[src/rtl/amstrad_mem_pkg.sv]
// Shared constants for the Amstrad RAM arbiter: requester indices, FSM states, RAM geometry.
package amstrad_mem_pkg;

  localparam int RAM_AW = 22;

  localparam logic [1:0] P_VID = 2'd0;
  localparam logic [1:0] P_CPU = 2'd1;
  localparam logic [1:0] P_LD  = 2'd2;

  typedef enum logic [1:0] {
    S_IDLE  = 2'd0,
    S_ISSUE = 2'd1,
    S_WAIT  = 2'd2
  } state_t;

  // Byte lane enable for a byte-wide write into a 16-bit word.
  function automatic logic [1:0] byte_be(input logic a0);
    return a0 ? 2'b10 : 2'b01;
  endfunction

endpackage

[src/rtl/amstrad_arb_prio.sv]
// Combinational winner select: video > CPU > loader, loader jumps the CPU once starved.
module amstrad_arb_prio
  import amstrad_mem_pkg::*;
#(
  parameter int LD_MAX_WAIT = 4
) (
  input  logic [2:0] pend,
  input  logic [3:0] ld_starve,
  output logic       gnt_vld,
  output logic [1:0] gnt_idx
);

  localparam logic [3:0] LD_MAX4 = 4'(LD_MAX_WAIT);

  always_comb begin
    gnt_vld = |pend;
    gnt_idx = P_VID;
    if (pend[P_VID]) begin
      gnt_idx = P_VID;
    end else if (pend[P_LD] && (!pend[P_CPU] || ld_starve >= LD_MAX4)) begin
      gnt_idx = P_LD;
    end else if (pend[P_CPU]) begin
      gnt_idx = P_CPU;
    end
  end

endmodule

[src/rtl/amstrad_mem_arbiter.sv]
// Shares one 16-bit RAM between video, Z80 and loader; one access in flight, req held until ack.
// Completion pulses (and read data) appear the cycle after ram_ack; 3 clk + RAM latency per access.
module amstrad_mem_arbiter
  import amstrad_mem_pkg::*;
#(
  parameter logic [21:0] VID_BASE    = 22'h000000,
  parameter int          LD_MAX_WAIT = 4
) (
  input  logic              clk,
  input  logic              reset_n,
  input  logic              cpu_req,
  input  logic              cpu_we,
  input  logic [22:0]       cpu_addr,
  input  logic [7:0]        cpu_wdata,
  output logic [7:0]        cpu_rdata,
  output logic              cpu_done,
  input  logic              vid_req,
  input  logic [14:0]       vid_addr,
  output logic [15:0]       vid_rdata,
  output logic              vid_valid,
  input  logic              ld_req,
  input  logic [22:0]       ld_addr,
  input  logic [7:0]        ld_wdata,
  output logic              ld_done,
  output logic              ram_req,
  output logic              ram_we,
  output logic [RAM_AW-1:0] ram_addr,
  output logic [1:0]        ram_be,
  output logic [15:0]       ram_wdata,
  input  logic              ram_ack,
  input  logic [15:0]       ram_rdata,
  output logic              overrun
);

  state_t      state, state_n;
  logic [2:0]  pend, pend_set, pend_clr;
  logic [3:0]  ld_starve;
  logic [1:0]  win;
  logic        gnt_vld;
  logic [1:0]  gnt_idx;
  logic        grant, complete;

  logic [22:0] cpu_a;
  logic        cpu_w;
  logic [7:0]  cpu_d;
  logic [14:0] vid_a;
  logic [22:0] ld_a;
  logic [7:0]  ld_d;

  amstrad_arb_prio #(
    .LD_MAX_WAIT (LD_MAX_WAIT)
  ) u_prio (
    .pend      (pend),
    .ld_starve (ld_starve),
    .gnt_vld   (gnt_vld),
    .gnt_idx   (gnt_idx)
  );

  always_ff @(posedge clk) begin
    if (!reset_n) state <= S_IDLE;
    else          state <= state_n;
  end

  always_comb begin
    state_n  = state;
    grant    = 1'b0;
    complete = 1'b0;
    case (state)
      S_IDLE: begin
        grant = gnt_vld;
        if (gnt_vld) state_n = S_ISSUE;
      end
      S_ISSUE: state_n = S_WAIT;
      S_WAIT: begin
        complete = ram_ack;
        if (ram_ack) state_n = S_IDLE;
      end
      default: state_n = S_IDLE;
    endcase
  end

  // A request only lands in an empty slot; the slot empties on the ack edge, so a
  // request made in the ack cycle itself is dropped and flagged.
  always_comb begin
    pend_set = {ld_req & ~pend[P_LD], cpu_req & ~pend[P_CPU], vid_req & ~pend[P_VID]};
    pend_clr = '0;
    if (complete) pend_clr[win] = 1'b1;
  end

  always_ff @(posedge clk) begin
    if (!reset_n) begin
      pend      <= '0;
      ld_starve <= '0;
      win       <= P_VID;
      overrun   <= 1'b0;
      cpu_a     <= '0;
      cpu_w     <= 1'b0;
      cpu_d     <= '0;
      vid_a     <= '0;
      ld_a      <= '0;
      ld_d      <= '0;
      ram_req   <= 1'b0;
      ram_we    <= 1'b0;
      ram_addr  <= '0;
      ram_be    <= '0;
      ram_wdata <= '0;
      cpu_rdata <= '0;
      cpu_done  <= 1'b0;
      vid_rdata <= '0;
      vid_valid <= 1'b0;
      ld_done   <= 1'b0;
    end else begin
      cpu_done  <= 1'b0;
      vid_valid <= 1'b0;
      ld_done   <= 1'b0;
      pend      <= (pend & ~pend_clr) | pend_set;
      overrun   <= overrun | (|({ld_req, cpu_req, vid_req} & pend));

      if (pend_set[P_CPU]) begin
        cpu_a <= cpu_addr;
        cpu_w <= cpu_we;
        cpu_d <= cpu_wdata;
      end
      if (pend_set[P_VID]) vid_a <= vid_addr;
      if (pend_set[P_LD]) begin
        ld_a <= ld_addr;
        ld_d <= ld_wdata;
      end

      if (grant) begin
        ram_req <= 1'b1;
        win     <= gnt_idx;
        case (gnt_idx)
          P_VID: begin
            ram_addr  <= VID_BASE + {7'd0, vid_a};
            ram_we    <= 1'b0;
            ram_be    <= 2'b11;
            ram_wdata <= '0;
          end
          P_CPU: begin
            ram_addr  <= cpu_a[22:1];
            ram_we    <= cpu_w;
            ram_be    <= cpu_w ? byte_be(cpu_a[0]) : 2'b11;
            ram_wdata <= {cpu_d, cpu_d};
          end
          default: begin
            ram_addr  <= ld_a[22:1];
            ram_we    <= 1'b1;
            ram_be    <= byte_be(ld_a[0]);
            ram_wdata <= {ld_d, ld_d};
          end
        endcase
        if (gnt_idx == P_LD)                       ld_starve <= '0;
        else if (pend[P_LD] && ld_starve != 4'hF) ld_starve <= ld_starve + 4'd1;
      end

      if (complete) begin
        ram_req <= 1'b0;
        case (win)
          P_VID: begin
            vid_valid <= 1'b1;
            vid_rdata <= ram_rdata;
          end
          P_CPU: begin
            cpu_done <= 1'b1;
            if (!cpu_w) cpu_rdata <= cpu_a[0] ? ram_rdata[15:8] : ram_rdata[7:0];
          end
          default: ld_done <= 1'b1;
        endcase
      end
    end
  end

endmodule

[config.mk]
export PLATFORM = asap7
export DESIGN_NAME = amstrad_mem_arbiter
export DESIGN_NICKNAME = d
export VERILOG_FILES = /design/src/rtl/amstrad_mem_pkg.sv /design/src/rtl/amstrad_arb_prio.sv /design/src/rtl/amstrad_mem_arbiter.sv
export SDC_FILE = /design/constraint.sdc
export NUM_CORES = 1
export LEC_CHECK = 0
export BUFFER_PORTS_ARGS = -buffer_cell BUFx2_ASAP7_75t_R
export CORE_MARGIN = 1.2
export CORE_UTILIZATION = 40
export CORNER = BC
export DETAILED_ROUTE_END_ITERATION = 10
export PLACE_DENSITY = 0.6
export RECOVER_POWER = 50
export SETUP_SLACK_MARGIN = 5.0
export SKIP_LAST_GASP = 1
export SLEW_MARGIN = 30
export SYNTH_ARGS = -nofsm -noshare
export SYNTH_HDL_FRONTEND = slang
export SYNTH_SLANG_ARGS = --single-unit
[constraint.sdc]
# times in ps, capacitances in fF
create_clock -name clk -period 230 [get_ports clk]
set_input_delay 69 -clock clk [delete_from_list [all_inputs] [get_ports clk]]
set_output_delay 69 -clock clk [all_outputs]
set_load 1 [all_outputs]
### Word-level counts from Yosys, hierarchy flattened

Cells that the tools add are included.

| word-level totals | value |
|---|---|
| flip-flop bits (word level) | 159 |
| bits of input ports | 100 |
| output and inout bits | 70 |
| logic and storage cells | 88 |

| cells by class | value |
|---|---|
| $add $sub $neg | 1 |
| magnitude comparators | 3 |
| equality and inequality tests | 8 |
| multiplexer cells | 24 |
| bitwise gates (word level) | 13 |
| reduce and logical (&&, ||, !) cells | 18 |

Operators with widths:

| operator | count |
|---|---|
| $pmux W22 S2 | 1 |
| $pmux W16 S2 | 1 |
| $mux W2 | 7 |
| $mux W4 | 2 |
| $mux W8 | 1 |
| $reduce_and A2 Y1 | 4 |
| $mux W1 | 7 |
| $and A3 B3 Y3 | 2 |
| $eq A2 B1 Y1 const B | 3 |
| $logic_not A2 Y1 | 3 |
| $pmux W2 S3 | 1 |
| $reduce_or A3 Y1 | 2 |
| $not A1 Y1 | 5 |
| $add A4 B1 Y4 const B | 1 |
| $eq A2 B2 Y1 const B | 2 |
| $ge A4 B3 Y1 const B | 1 |
| $ne A2 B2 Y1 const B | 2 |
| $ne A4 B4 Y1 const B | 1 |
| $pmux W2 S2 | 1 |
| $reduce_or A2 Y1 | 2 |
| $and A1 B1 Y1 | 3 |
| $logic_and A1 B1 Y1 | 3 |
| $lt A2 B3 Y1 const B | 1 |
| $mux W3 | 1 |
| 10 further kinds | 10 |

### Longest topological paths before layout

Gate-level depths: netlist of the first run.

| logic depth | value |
|---|---|
| depth in word-level cells | 8 |
| depth in mapped cells | 7 |
| gate-level depth less buffers | 4 |

### By module

Synthesis of the first run repeated with hierarchy kept, for this count alone.

| unflattened totals | value |
|---|---|
| cell total of the unflattened synthesis | 714 |
| area total of the unflattened synthesis | 94.580 um2 |

By module, submodules not included:

| module | instances | cells an instance | area each (um2) | seq. area each (um2) |
|---|---|---|---|---|
| amstrad_mem_arbiter | 1 | 708 | 94.026 | 44.032 |
| amstrad_arb_prio | 1 | 6 | 0.554 | 0.000 |

### Worst setup path after synthesis of the first run

No wires, ideal clock.

| timing path | value |
|---|---|
| path type | input to register |
| start | input port ram_ack |
| end | register cpu_rdata[6] |
| setup time | 15.2 ps |
| arrival | 166.3 ps |
| required time | 214.8 ps |
| path slack | 48.5 ps |
| stages on the path | 6 |
| buffers on the path | 2 |
| path through | NAND2x2 > OR5x1 > BUFx6f > BUFx6f > NAND2x1 > OA211x2 |

| on the way | value |
|---|---|
| longest elaborated chain between the ends | 2 |

RTL lines:

| element | RTL line | RTL |
|---|---|---|
| from (decl) | amstrad_mem_arbiter.sv:30 | `input logic ram_ack,` |
| $mux W1 | amstrad_mem_arbiter.sv:68 | `case (state)` |
| $reduce_and A3 Y1 (no source line) | -- |  |
| to (signal assigned) | amstrad_mem_arbiter.sv:166 | `if (!cpu_w) cpu_rdata <= cpu_a[0] ? ram_rdata[15:8] : ram_rdata[7:0];` |
| to (decl) | amstrad_mem_arbiter.sv:15 | `output logic [7:0] cpu_rdata,` |

No other way between the ends.
A chain may end at the register's enable or synchronous reset.

### Worst setup path in the final report of the first run

| timing path | value |
|---|---|
| start | register state[0] |
| end | register vid_rdata[12] |

| on the way | value |
|---|---|
| longest elaborated chain between the ends | 3 |

RTL lines:

| element | RTL line | RTL |
|---|---|---|
| from (decl) | amstrad_mem_arbiter.sv:35 | `state_t state, state_n;` |
| from (signal assigned) | amstrad_mem_arbiter.sv:61 | `else state <= state_n;` |
| $eq A2 B2 Y1 | amstrad_mem_arbiter.sv:68 |  |
| $mux W1 | amstrad_mem_arbiter.sv:68 |  |
| $reduce_and A2 Y1 (no source line) | -- |  |
| to (signal assigned) | amstrad_mem_arbiter.sv:162 | `vid_rdata <= ram_rdata;` |
| to (decl) | amstrad_mem_arbiter.sv:19 | `output logic [15:0] vid_rdata,` |

No other way between the ends.

==> impl_metrics.yaml, run 1 <==
status:
  run_status: "finished, final reports clean"
floorplanning:
  floorplan.initialDensity: 0.407
  rows: 56
  dieHeight_um: 17.7
  io-pin-count: 170
  die-area_sq_um: 314
  placeableCoreArea_sq_um: 231
  floorplan.die.width_um: 17.7
routing:
  num_vias: 6559
  wl_m3_um: 959
  detail_route.wirelength.m2_um: 885
  initial_drc_count: 112
  drt-pass1-iter-count: 3
  routedWlPerCell_um: 2.28
  vias_per_cell: 7.02
  wirelength_um: 2130
  drt_drc_violations_left: 0
  antenna_violating_nets_post_route: 0
  wl_m4_um: 197
setup_path:
  cp.arrival_ps: 254
  worst-path-max-fanout: 34
  cp-end-kind: "flop"
  worstPathCellList: "NAND2x2 -> OR4x1 -> BUFx2 -> NAND2x1 -> OA211x2"
  timing.rr.start: "state[0]"
  critical_path_required_time_ps: 284
  reg2regPathDepth: 5
  crit-reg2reg-capture: "vid_rdata[12]"
  crit_path_max_incr_delay_ps: 58
  crit_path_top_delay_cell: "DFFHQNx1"
  timing_worst_setup_path_type: "reg2reg"
  r2r_slack_ps: 29
  startpoint_type: "flop"
synth:
  syn_avg_cell_area_sq_um: 0.142
  dominant_combinational_cell_family_by_area_after_synthesis: "compound AO/OA/AOI/OAI gates"
  ys_seq_elements: 151
  synth_warnings: 1
  synth-async-reset-ratio: 0
  synth_compound_area_frac: 0.294
  synth-seq-area-share: 0.469
  post_synth_fa_ha_maj_area_fraction: 0
  synth_fp_nets: 764
  synth.area.top_cells: "DFFHQNx1, OA211x2, NAND2x1"
  yosys.cell_types.count: 31
  synthDominantAreaCellType: "DFFHQNx1"
  synth_top_area_frac: 0.469
  synth_xor_area_frac: 0
  synthesis.area_sq_um: 94.0
  synthesis.instances: 664
  post_synth_and_or_nand_nor_area_fraction: 0.143
  ys_dominant_reg_cell: "DFFHQNx1"
placed_design:
  placement.io_buffers: 169
  post-dp-hpwl_um: 1540
  dp.cells: 903
  place.gp.congestion: 0.534
  placedInstanceArea_sq_um: 106
clock_tree:
  tritoncts: "done"
  ctsHtreeMaxLevel: 4
  postCtsHoldBufs: 0
  clock_sink_count: 151
  cts_post_setup_buffers_inserted: 0
  root_cell_of_the_clock_tree: "BUFx4"
  cts-buffers-inserted: 17
  ctsLongestPathBuffers: 2
  cts.reportedPaths.clkPinSlew_ps: 14
  cts_resized: 0
  worstSkewPairLatency_ps: 63
timing:
  timing.final.max_slew_violations: 0
  worst_slew_pin_slew_ps: 110
  relSlewSlack: 0.655
  finalWorstPathRequiredPeriod_ps: 201
  final_min_period_over_clock_period: 0.872
  clock_skew_ps: 3.85
  fmaxAchievable_mhz: 4990
  final.setup.tns_ps: 0
  rsz0062_at_grt: "false"
  finalSetupViolCount: 0
  hold_viol_final: 0
finish:
  layout.filler_cells: 1165
  layout.cells.most_common: "BUFx2"
  layout.cells.non_filler: 934
  area_growth_syn_to_layout_pct: 19.4
  nNetsFinal: 910
  n_antenna_cell: 0
  finalInstanceArea_sq_um: 112
  share_of_cells_above_drive_strength_1: 0.507
  layout.cells.most_common_list: "BUFx2, DFFHQNx1, NAND2x1"
  multi_input_gate_area_sq_um: 41.0
  register_cell_area_after_layout_sq_um: 44.0
min_path:
  hold_path_class: "in2reg"
  worstHoldPathCells: 2
  hold_path_end: "ld_a[5]"
  hold_path_startpoint: "ld_addr[5]"
global_routing:
  grt_pass1_vias: 6368
  wire_length_of_the_first_global_routing_pass_um: 3350
  grt_remaining_overflow: 0
  grt_usage: 0.0821
  grt_max_degree: 58
pwr:
  cellPowerDensity_nw_per_um2: 24900
  p_leak_nw: 67.0
  power.ir.vdd_worst_uv: 7660
job:
  timing.max_cap.violations: 0
[power breakdown]
| part | internal, mW | leakage [nW] | switching, mW |
|---|---|---|---|
| Sequential | 1.12 | 24.4 | 0.0651 |
| Combinational | 0.254 | 36.7 | 0.227 |
| Clock | 0.726 | 5.95 | 0.405 |
| Total | 2.09 | 67.0 | 0.697 |
[area by class of cell]
type / instances / area share
Clock buffer: 25 / 0.0511
Tap cell: 112 / 0.0291
Multi-Input combinational cell: 374 / 0.366
Sequential cell: 151 / 0.392
Clock inverter: 6 / 0.00455
Inverter: 75 / 0.0292
Timing Repair Buffer: 191 / 0.128
[worst max-delay path by stage]
stage / depth (start not counted) / slack [ps] / startpoint / to
CTS: 2 / 31 / cpu_rdata[3] / cpu_rdata[3]
finish: 5 / 29 / state[0] / vid_rdata[12]
detailed placement: 6 / 30 / ram_ack / cpu_rdata[1]
floorplan: 6 / 49 / ram_ack / cpu_rdata[6]
global route: 4 / 19 / pend[2] / ld_a[9]
global placement: 6 / 32 / ram_ack / cpu_rdata[1]
[kinds of logic (layout without fill, tap and decap cells)]
group / Yosys count / count (layout)
compound gates: 224 / 224
buf+inv: 139 / 297
flops: 151 / 151
simple gates: 150 / 150
[critical path, delay by kind of cell (launching register included)]
family          cells  cell delay, ps
flops               1              58
compound gates      1              22
simple gates        3              55
buf+inv             1              46
[flip-flops by register name, indices dropped and copies added (netlist names)]
register   cells
ram_we         1
vid_valid      1
cpu_a         23
ld_done        1
vid_rdata     16
cpu_d          8
ld_a          23
cpu_rdata      8
ram_be         2
ld_d           8
state          2
win            2
vid_a         15
ld_starve      4
ram_req        1
pend           3
overrun        1
cpu_w          1
ram_wdata      8
cpu_done       1
ram_addr      22
[layer usage]
layer / global-route usage / part of all wire / vias to the layer above
M7: 0 / 0 / -
M6: 0 / 0 / 0
M5: 0.0272 / 0.041 / 0
M4: 0.0377 / 0.092 / 95
M3: 0.151 / 0.45 / 372
M2: 0.188 / 0.42 / 3504
M1: - / - / 2588
[Yosys cell counts (2+ instances only)]
cell type and number:
DFFHQNx1 151, AND2x2 14, AND3x1 5, OR4x1 5, BUFx3 6, AO21x1 10
INVx1 75, OR5x1 2, AOI211x1 3, OAI22x1 15, OA21x2 54, BUFx2 47
BUFx4f 3, OA22x2 15, OA211x2 107, OR2x2 2, NAND2x1 110, AND5x1 2
NOR2x1 3, AOI221x1 16, BUFx6f 7, OR3x1 3
[metrics by stage]
| step | hold slack, ps | total power [mW] | worst slack (ps) | utilization |
|---|---|---|---|---|
| finish | 24.7 | 2.79 | 29.5 | 0.486 |
| CTS | 23.4 | 2.81 | 31.2 | 0.488 |
| detailed placement | 41.7 | 1.70 | 30.4 | 0.461 |
| global placement | 40.4 | 1.69 | 32.5 | 0.461 |
| floorplan | 39.0 | 1.58 | 48.5 | - |
| global route | 20.8 | 2.87 | 19.0 | 0.486 |
Power figures use the tool's default switching activity.
==> run 2: changes to the inputs <==
--- a/config.mk
+++ b/config.mk
@@ -5,12 +5,12 @@
 export SDC_FILE = /design/constraint.sdc
 export NUM_CORES = 1
 export LEC_CHECK = 0
-export BUFFER_PORTS_ARGS = -buffer_cell BUFx2_ASAP7_75t_R
 export CORE_MARGIN = 1.2
 export CORE_UTILIZATION = 40
 export CORNER = BC
 export DETAILED_ROUTE_END_ITERATION = 10
-export PLACE_DENSITY = 0.6
+export DONT_BUFFER_PORTS = 1
+export PLACE_DENSITY = 0.54
 export RECOVER_POWER = 50
 export SETUP_SLACK_MARGIN = 5.0
 export SKIP_LAST_GASP = 1
==> impl_metrics.yaml, run 2 (same netlist as run 1, synthesis figures left out) <==
floorplanning:
  floorplan.die.width_um: 17.7
  die-area_sq_um: 314
  dieHeight_um: 17.7
  placeableCoreArea_sq_um: 231
  rows: 56
  io-pin-count: 170
  floorplan.initialDensity: 0.407
status:
  run_status: "finished, final reports clean"
global_routing:
  wire_length_of_the_first_global_routing_pass_um: 3100
  grt_pass1_vias: 5496
  grt_max_degree: 133
  grt_usage: 0.0781
  grt_remaining_overflow: 0
finish:
  area_growth_syn_to_layout_pct: 5.43
  n_antenna_cell: 0
  layout.filler_cells: 1105
  share_of_cells_above_drive_strength_1: 0.380
  layout.cells.most_common_list: "DFFHQNx1, NAND2x1, OA211x2"
  nNetsFinal: 737
  layout.cells.most_common: "DFFHQNx1"
  multi_input_gate_area_sq_um: 41.1
  register_cell_area_after_layout_sq_um: 44.0
  largestRegisters: "cpu_a: 23 flops, ld_a: 23 flops, ram_addr: 22 flops"
placed_design:
  placement.io_buffers: 0
  post-dp-hpwl_um: 1440
  place.gp.congestion: 0.520
clock_tree:
  root_cell_of_the_clock_tree: "BUFx4"
  cts.reportedPaths.clkPinSlew_ps: 12
  ctsHtreeMaxLevel: 4
  clock_sink_count: 151
  cts-buffers-inserted: 17
  worstSkewPairLatency_ps: 62
  tritoncts: "done"
  ctsLongestPathBuffers: 2
  cts_post_setup_buffers_inserted: 0
  cts_resized: 0
  postCtsHoldBufs: 0
timing:
  rsz0062_at_grt: "false"
  final.setup.tns_ps: 0
  finalSetupViolCount: 0
  timing.final.max_slew_violations: 0
  final_min_period_over_clock_period: 0.892
  finalWorstPathRequiredPeriod_ps: 205
  clock_skew_ps: 3.75
  worst_slew_pin_slew_ps: 167
  relSlewSlack: 0.478
  hold_viol_final: 0
  fmaxAchievable_mhz: 4870
setup_path:
  worst-path-max-fanout: 36
  critical_path_buf_inv_count: 1
  crit_path_max_incr_delay_ps: 57
  cp.arrival_ps: 257
  startpoint_type: "flop"
  reg2regPathDepth: 3
  worst-path-stages: 3
  kind_of_cell_adding_the_most_delay_to_the_critical_path: "flip-flops"
  timing_worst_setup_path_type: "reg2reg"
  critical_path_required_time_ps: 282
  crit_path_top_delay_cell: "DFFHQNx1"
  cp-end-kind: "flop"
  worstPathCellList: "NAND2x1 -> BUFx2 -> OA211x2"
routing:
  vias_per_cell: 7.83
  drt-pass1-iter-count: 4
  drt_drc_violations_left: 0
  initial_drc_count: 109
  wirelength_um: 2080
  num_vias: 5969
  routedWlPerCell_um: 2.73
  antenna_violating_nets_post_route: 0
pwr:
  p_seq_frac: 0.454
  net-switching-power_mw: 0.681
  p_sw_frac: 0.262
  power.ir.vdd_worst_uv: 7210
  power.share.combinational: 0.151
  p_leak_nw: 57.9
  power_mw: 2.60
  clockPowerShare: 0.395
  p_int_mw: 1.92
  cellPowerDensity_nw_per_um2: 26300
min_path:
  worstHoldPathCells: 1
  hold_path_class: "in2reg"
job:
  timing.max_cap.violations: 0
[run 2: cell types whose count changed in the layout (fill, tap and decap cells not counted), sizes merged]
cell	previous run	this run
BUF	216	43
INV	81	82
[run 2: per-stage QoR]
step | hold slack (ps) | instances | utilization | setup slack, ps | area [sq um]
4_1_cts | 10.6 | 761 | 0.429 | 40.4 | 99.2
2_1_floorplan | 39.0 | 664 | - | 48.5 | 94.0
6_report | 11.6 | 762 | 0.429 | 24.9 | 99.1
3_5_place_dp | 41.9 | 729 | 0.405 | 38.0 | 93.6
3_3_place_gp | 42.3 | 729 | 0.405 | 40.0 | 93.6
5_1_grt | 7.53 | 762 | 0.429 | 16.0 | 99.1
[run 2: cell type report]
type	instances	area share
clock buffer	25	0.0502
sequential	151	0.444
clock inverter	7	0.00633
timing repair buffer	18	0.0178
multi-input combinational	374	0.415
inverter	75	0.0331
tap	112	0.0330
[run 2: worst paths after layout]
path / from / slack (ps) / end
max: pend[2] / 25 / ld_d[6]
min: ram_ack / 12 / ld_done
max reg2reg: pend[2] / 25 / ld_d[6]
min reg2reg: ram_addr[7] / 43 / ram_addr[7]
[run 2: routing by layer]
| metal | vias up | track usage | wire, um |
|---|---|---|---|
| M2 | 3242 | 0.170 | 842 |
| M1 | 2243 | - | - |
| M4 | 111 | 0.0482 | 238 |
| M3 | 373 | 0.136 | 889 |
| M5 | 0 | 0.0319 | 105 |
| M7 | - | 0 | 0 |
| M6 | 0 | 0 | 0 |
[run 2: power groups by stage]
stage / registers, mW / clock network [mW] / logic [mW]
2_1_floorplan: 1.20 / 0 / 0.380
3_3_place_gp: 1.21 / 0 / 0.378
3_5_place_dp: 1.21 / 0 / 0.380
4_1_cts: 1.18 / 1.04 / 0.383
5_1_grt: 1.19 / 1.07 / 0.414
6_report: 1.18 / 1.03 / 0.392
==> run 3: changes to the inputs <==
--- a/config.mk
+++ b/config.mk
@@ -5,6 +5,7 @@
 export SDC_FILE = /design/constraint.sdc
 export NUM_CORES = 1
 export LEC_CHECK = 0
+export CAP_MARGIN = 20
 export CORE_MARGIN = 1.2
 export CORE_UTILIZATION = 40
 export CORNER = BC
@@ -12,7 +13,7 @@
 export DONT_BUFFER_PORTS = 1
 export PLACE_DENSITY = 0.54
 export RECOVER_POWER = 50
-export SETUP_SLACK_MARGIN = 5.0
+export SETUP_SLACK_MARGIN = 40.0
 export SKIP_LAST_GASP = 1
 export SLEW_MARGIN = 30
 export SYNTH_ARGS = -nofsm -noshare
==> impl_metrics.yaml, run 3 (same netlist as run 1, synthesis figures left out) <==
status:
  run_status: "finished, final reports clean"
placed_design:
  placedInstanceArea_sq_um: 93.6
  placement.io_buffers: 0
  post-dp-hpwl_um: 1440
  place.gp.congestion: 0.520
floorplanning:
  io-pin-count: 170
  floorplan.die.width_um: 17.7
  floorplan.initialDensity: 0.407
  placeableCoreArea_sq_um: 231
  rows: 56
  die-area_sq_um: 314
  dieHeight_um: 17.7
timing:
  final_min_period_over_clock_period: 0.855
  worst_slew_pin_slew_ps: 167
  hold_viol_final: 0
  rsz0062_at_grt: "true"
  fmaxAchievable_mhz: 5090
  finalWorstPathRequiredPeriod_ps: 197
  clock_skew_ps: 4.05
  finalSetupViolCount: 0
  relSlewSlack: 0.477
  final.setup.tns_ps: 0
  timing.final.max_slew_violations: 0
job:
  timing.max_cap.violations: 0
pwr:
  p_leak_nw: 58.7
  cellPowerDensity_nw_per_um2: 26200
  power.ir.vdd_worst_uv: 7230
finish:
  area_growth_syn_to_layout_pct: 6.03
  layout.cells.most_common: "DFFHQNx1"
  n_antenna_cell: 0
  nNetsFinal: 742
  finalInstanceArea_sq_um: 99.7
  share_of_cells_above_drive_strength_1: 0.388
  layout.cells.most_common_list: "DFFHQNx1, NAND2x1, OA211x2"
  largestRegisters: "cpu_a: 23 flops, ld_a: 23 flops, ram_addr: 22 flops"
clock_tree:
  clock_sink_count: 151
  ctsHtreeMaxLevel: 4
  tritoncts: "done"
  postCtsHoldBufs: 0
  cts-buffers-inserted: 17
  cts.reportedPaths.clkPinSlew_ps: 12
  ctsLongestPathBuffers: 2
  root_cell_of_the_clock_tree: "BUFx4"
  worstSkewPairLatency_ps: 62
global_routing:
  wire_length_of_the_first_global_routing_pass_um: 3100
  grt_remaining_overflow: 0
  grt_pass1_vias: 5496
  grt_max_degree: 133
  grt_usage: 0.0781
routing:
  drt_drc_violations_left: 0
  antenna_violating_nets_post_route: 0
  vias_per_cell: 7.79
  num_vias: 5976
  initial_drc_count: 98
  wirelength_um: 2080
  routedWlPerCell_um: 2.71
  drt-pass1-iter-count: 4
setup_path:
  r2r_slack_ps: 33
  crit_path_max_incr_delay_ps: 59
  critical_path_required_time_ps: 281
  crit_path_top_delay_cell: "BUFx2"
  timing_worst_setup_path_type: "reg2reg"
  cp.arrival_ps: 248
  startpoint_type: "flop"
  worst-path-max-fanout: 44
  cp-end-kind: "flop"
  worstPathCellList: "NAND2x2 -> BUFx2 -> OA211x2"
min_path:
  hold_path_class: "in2reg"
[run 3: worst paths after layout]
kind	start	endpoint	cells past startpoint
setup / recovery	pend[1]	cpu_a[1]	3
setup reg to reg	pend[1]	cpu_a[1]	3
hold reg to reg	ram_addr[7]	ram_addr[7]	1
hold / removal	ram_ack	ld_done	1
[run 3: worst max-delay path, delay by kind of cell (launching register included)]
family	cells	cell delay (ps)
buffers and inverters	1	59
flip-flops	1	50
AO/OA/AOI/OAI	1	38
AND/OR/NAND/NOR	1	15
[run 3: per-stage QoR]
step | instances | util | total power [mW] | setup WS (ps) | hold slack, ps
final | 767 | 0.431 | 2.61 | 33.3 | 11.5
after global routing | 767 | 0.431 | 2.68 | 27.0 | 7.53
after CTS | 761 | 0.429 | 2.61 | 40.4 | 10.6
after detailed placement | 729 | 0.405 | 1.59 | 38.0 | 41.9
after global placement | 729 | 0.405 | 1.59 | 40.0 | 42.3
after floorplan | 664 | - | 1.58 | 48.5 | 39.0
[run 3: what timing repair did]
action	in CTS	in global routing
resized for setup	0	6
setup buffers	0	5
setup endpoints to repair	0	33
[run 3: power by group]
group | internal (mW) | leakage (nW) | switching, mW | total (mW)
registers | 1.11 | 24.5 | 0.0665 | 1.18
logic | 0.196 | 29.1 | 0.202 | 0.397
clock network | 0.616 | 5.17 | 0.414 | 1.03
[run 3: cell type report]
cell class                 count  area, sq um
inverter                      75         3.28
clock buffer                  25         4.97
tap                          112         3.27
multi-input combinational    374         41.2
fill                        1106          131
clock inverter                 7        0.627
sequential                   151         44.0
timing repair buffer          23         2.30
[run 3: per-layer routing]
| layer | share of wire | vias to the layer above | global-route usage | wire length [um] |
|---|---|---|---|---|
| M1 | - | 2253 | - | - |
| M2 | 0.40 | 3253 | 0.170 | 835 |
| M3 | 0.43 | 361 | 0.136 | 894 |
| M4 | 0.12 | 109 | 0.0482 | 243 |
| M5 | 0.051 | 0 | 0.0319 | 105 |
| M6 | 0 | 0 | 0 | 0 |
| M7 | 0 | - | 0 | 0 |
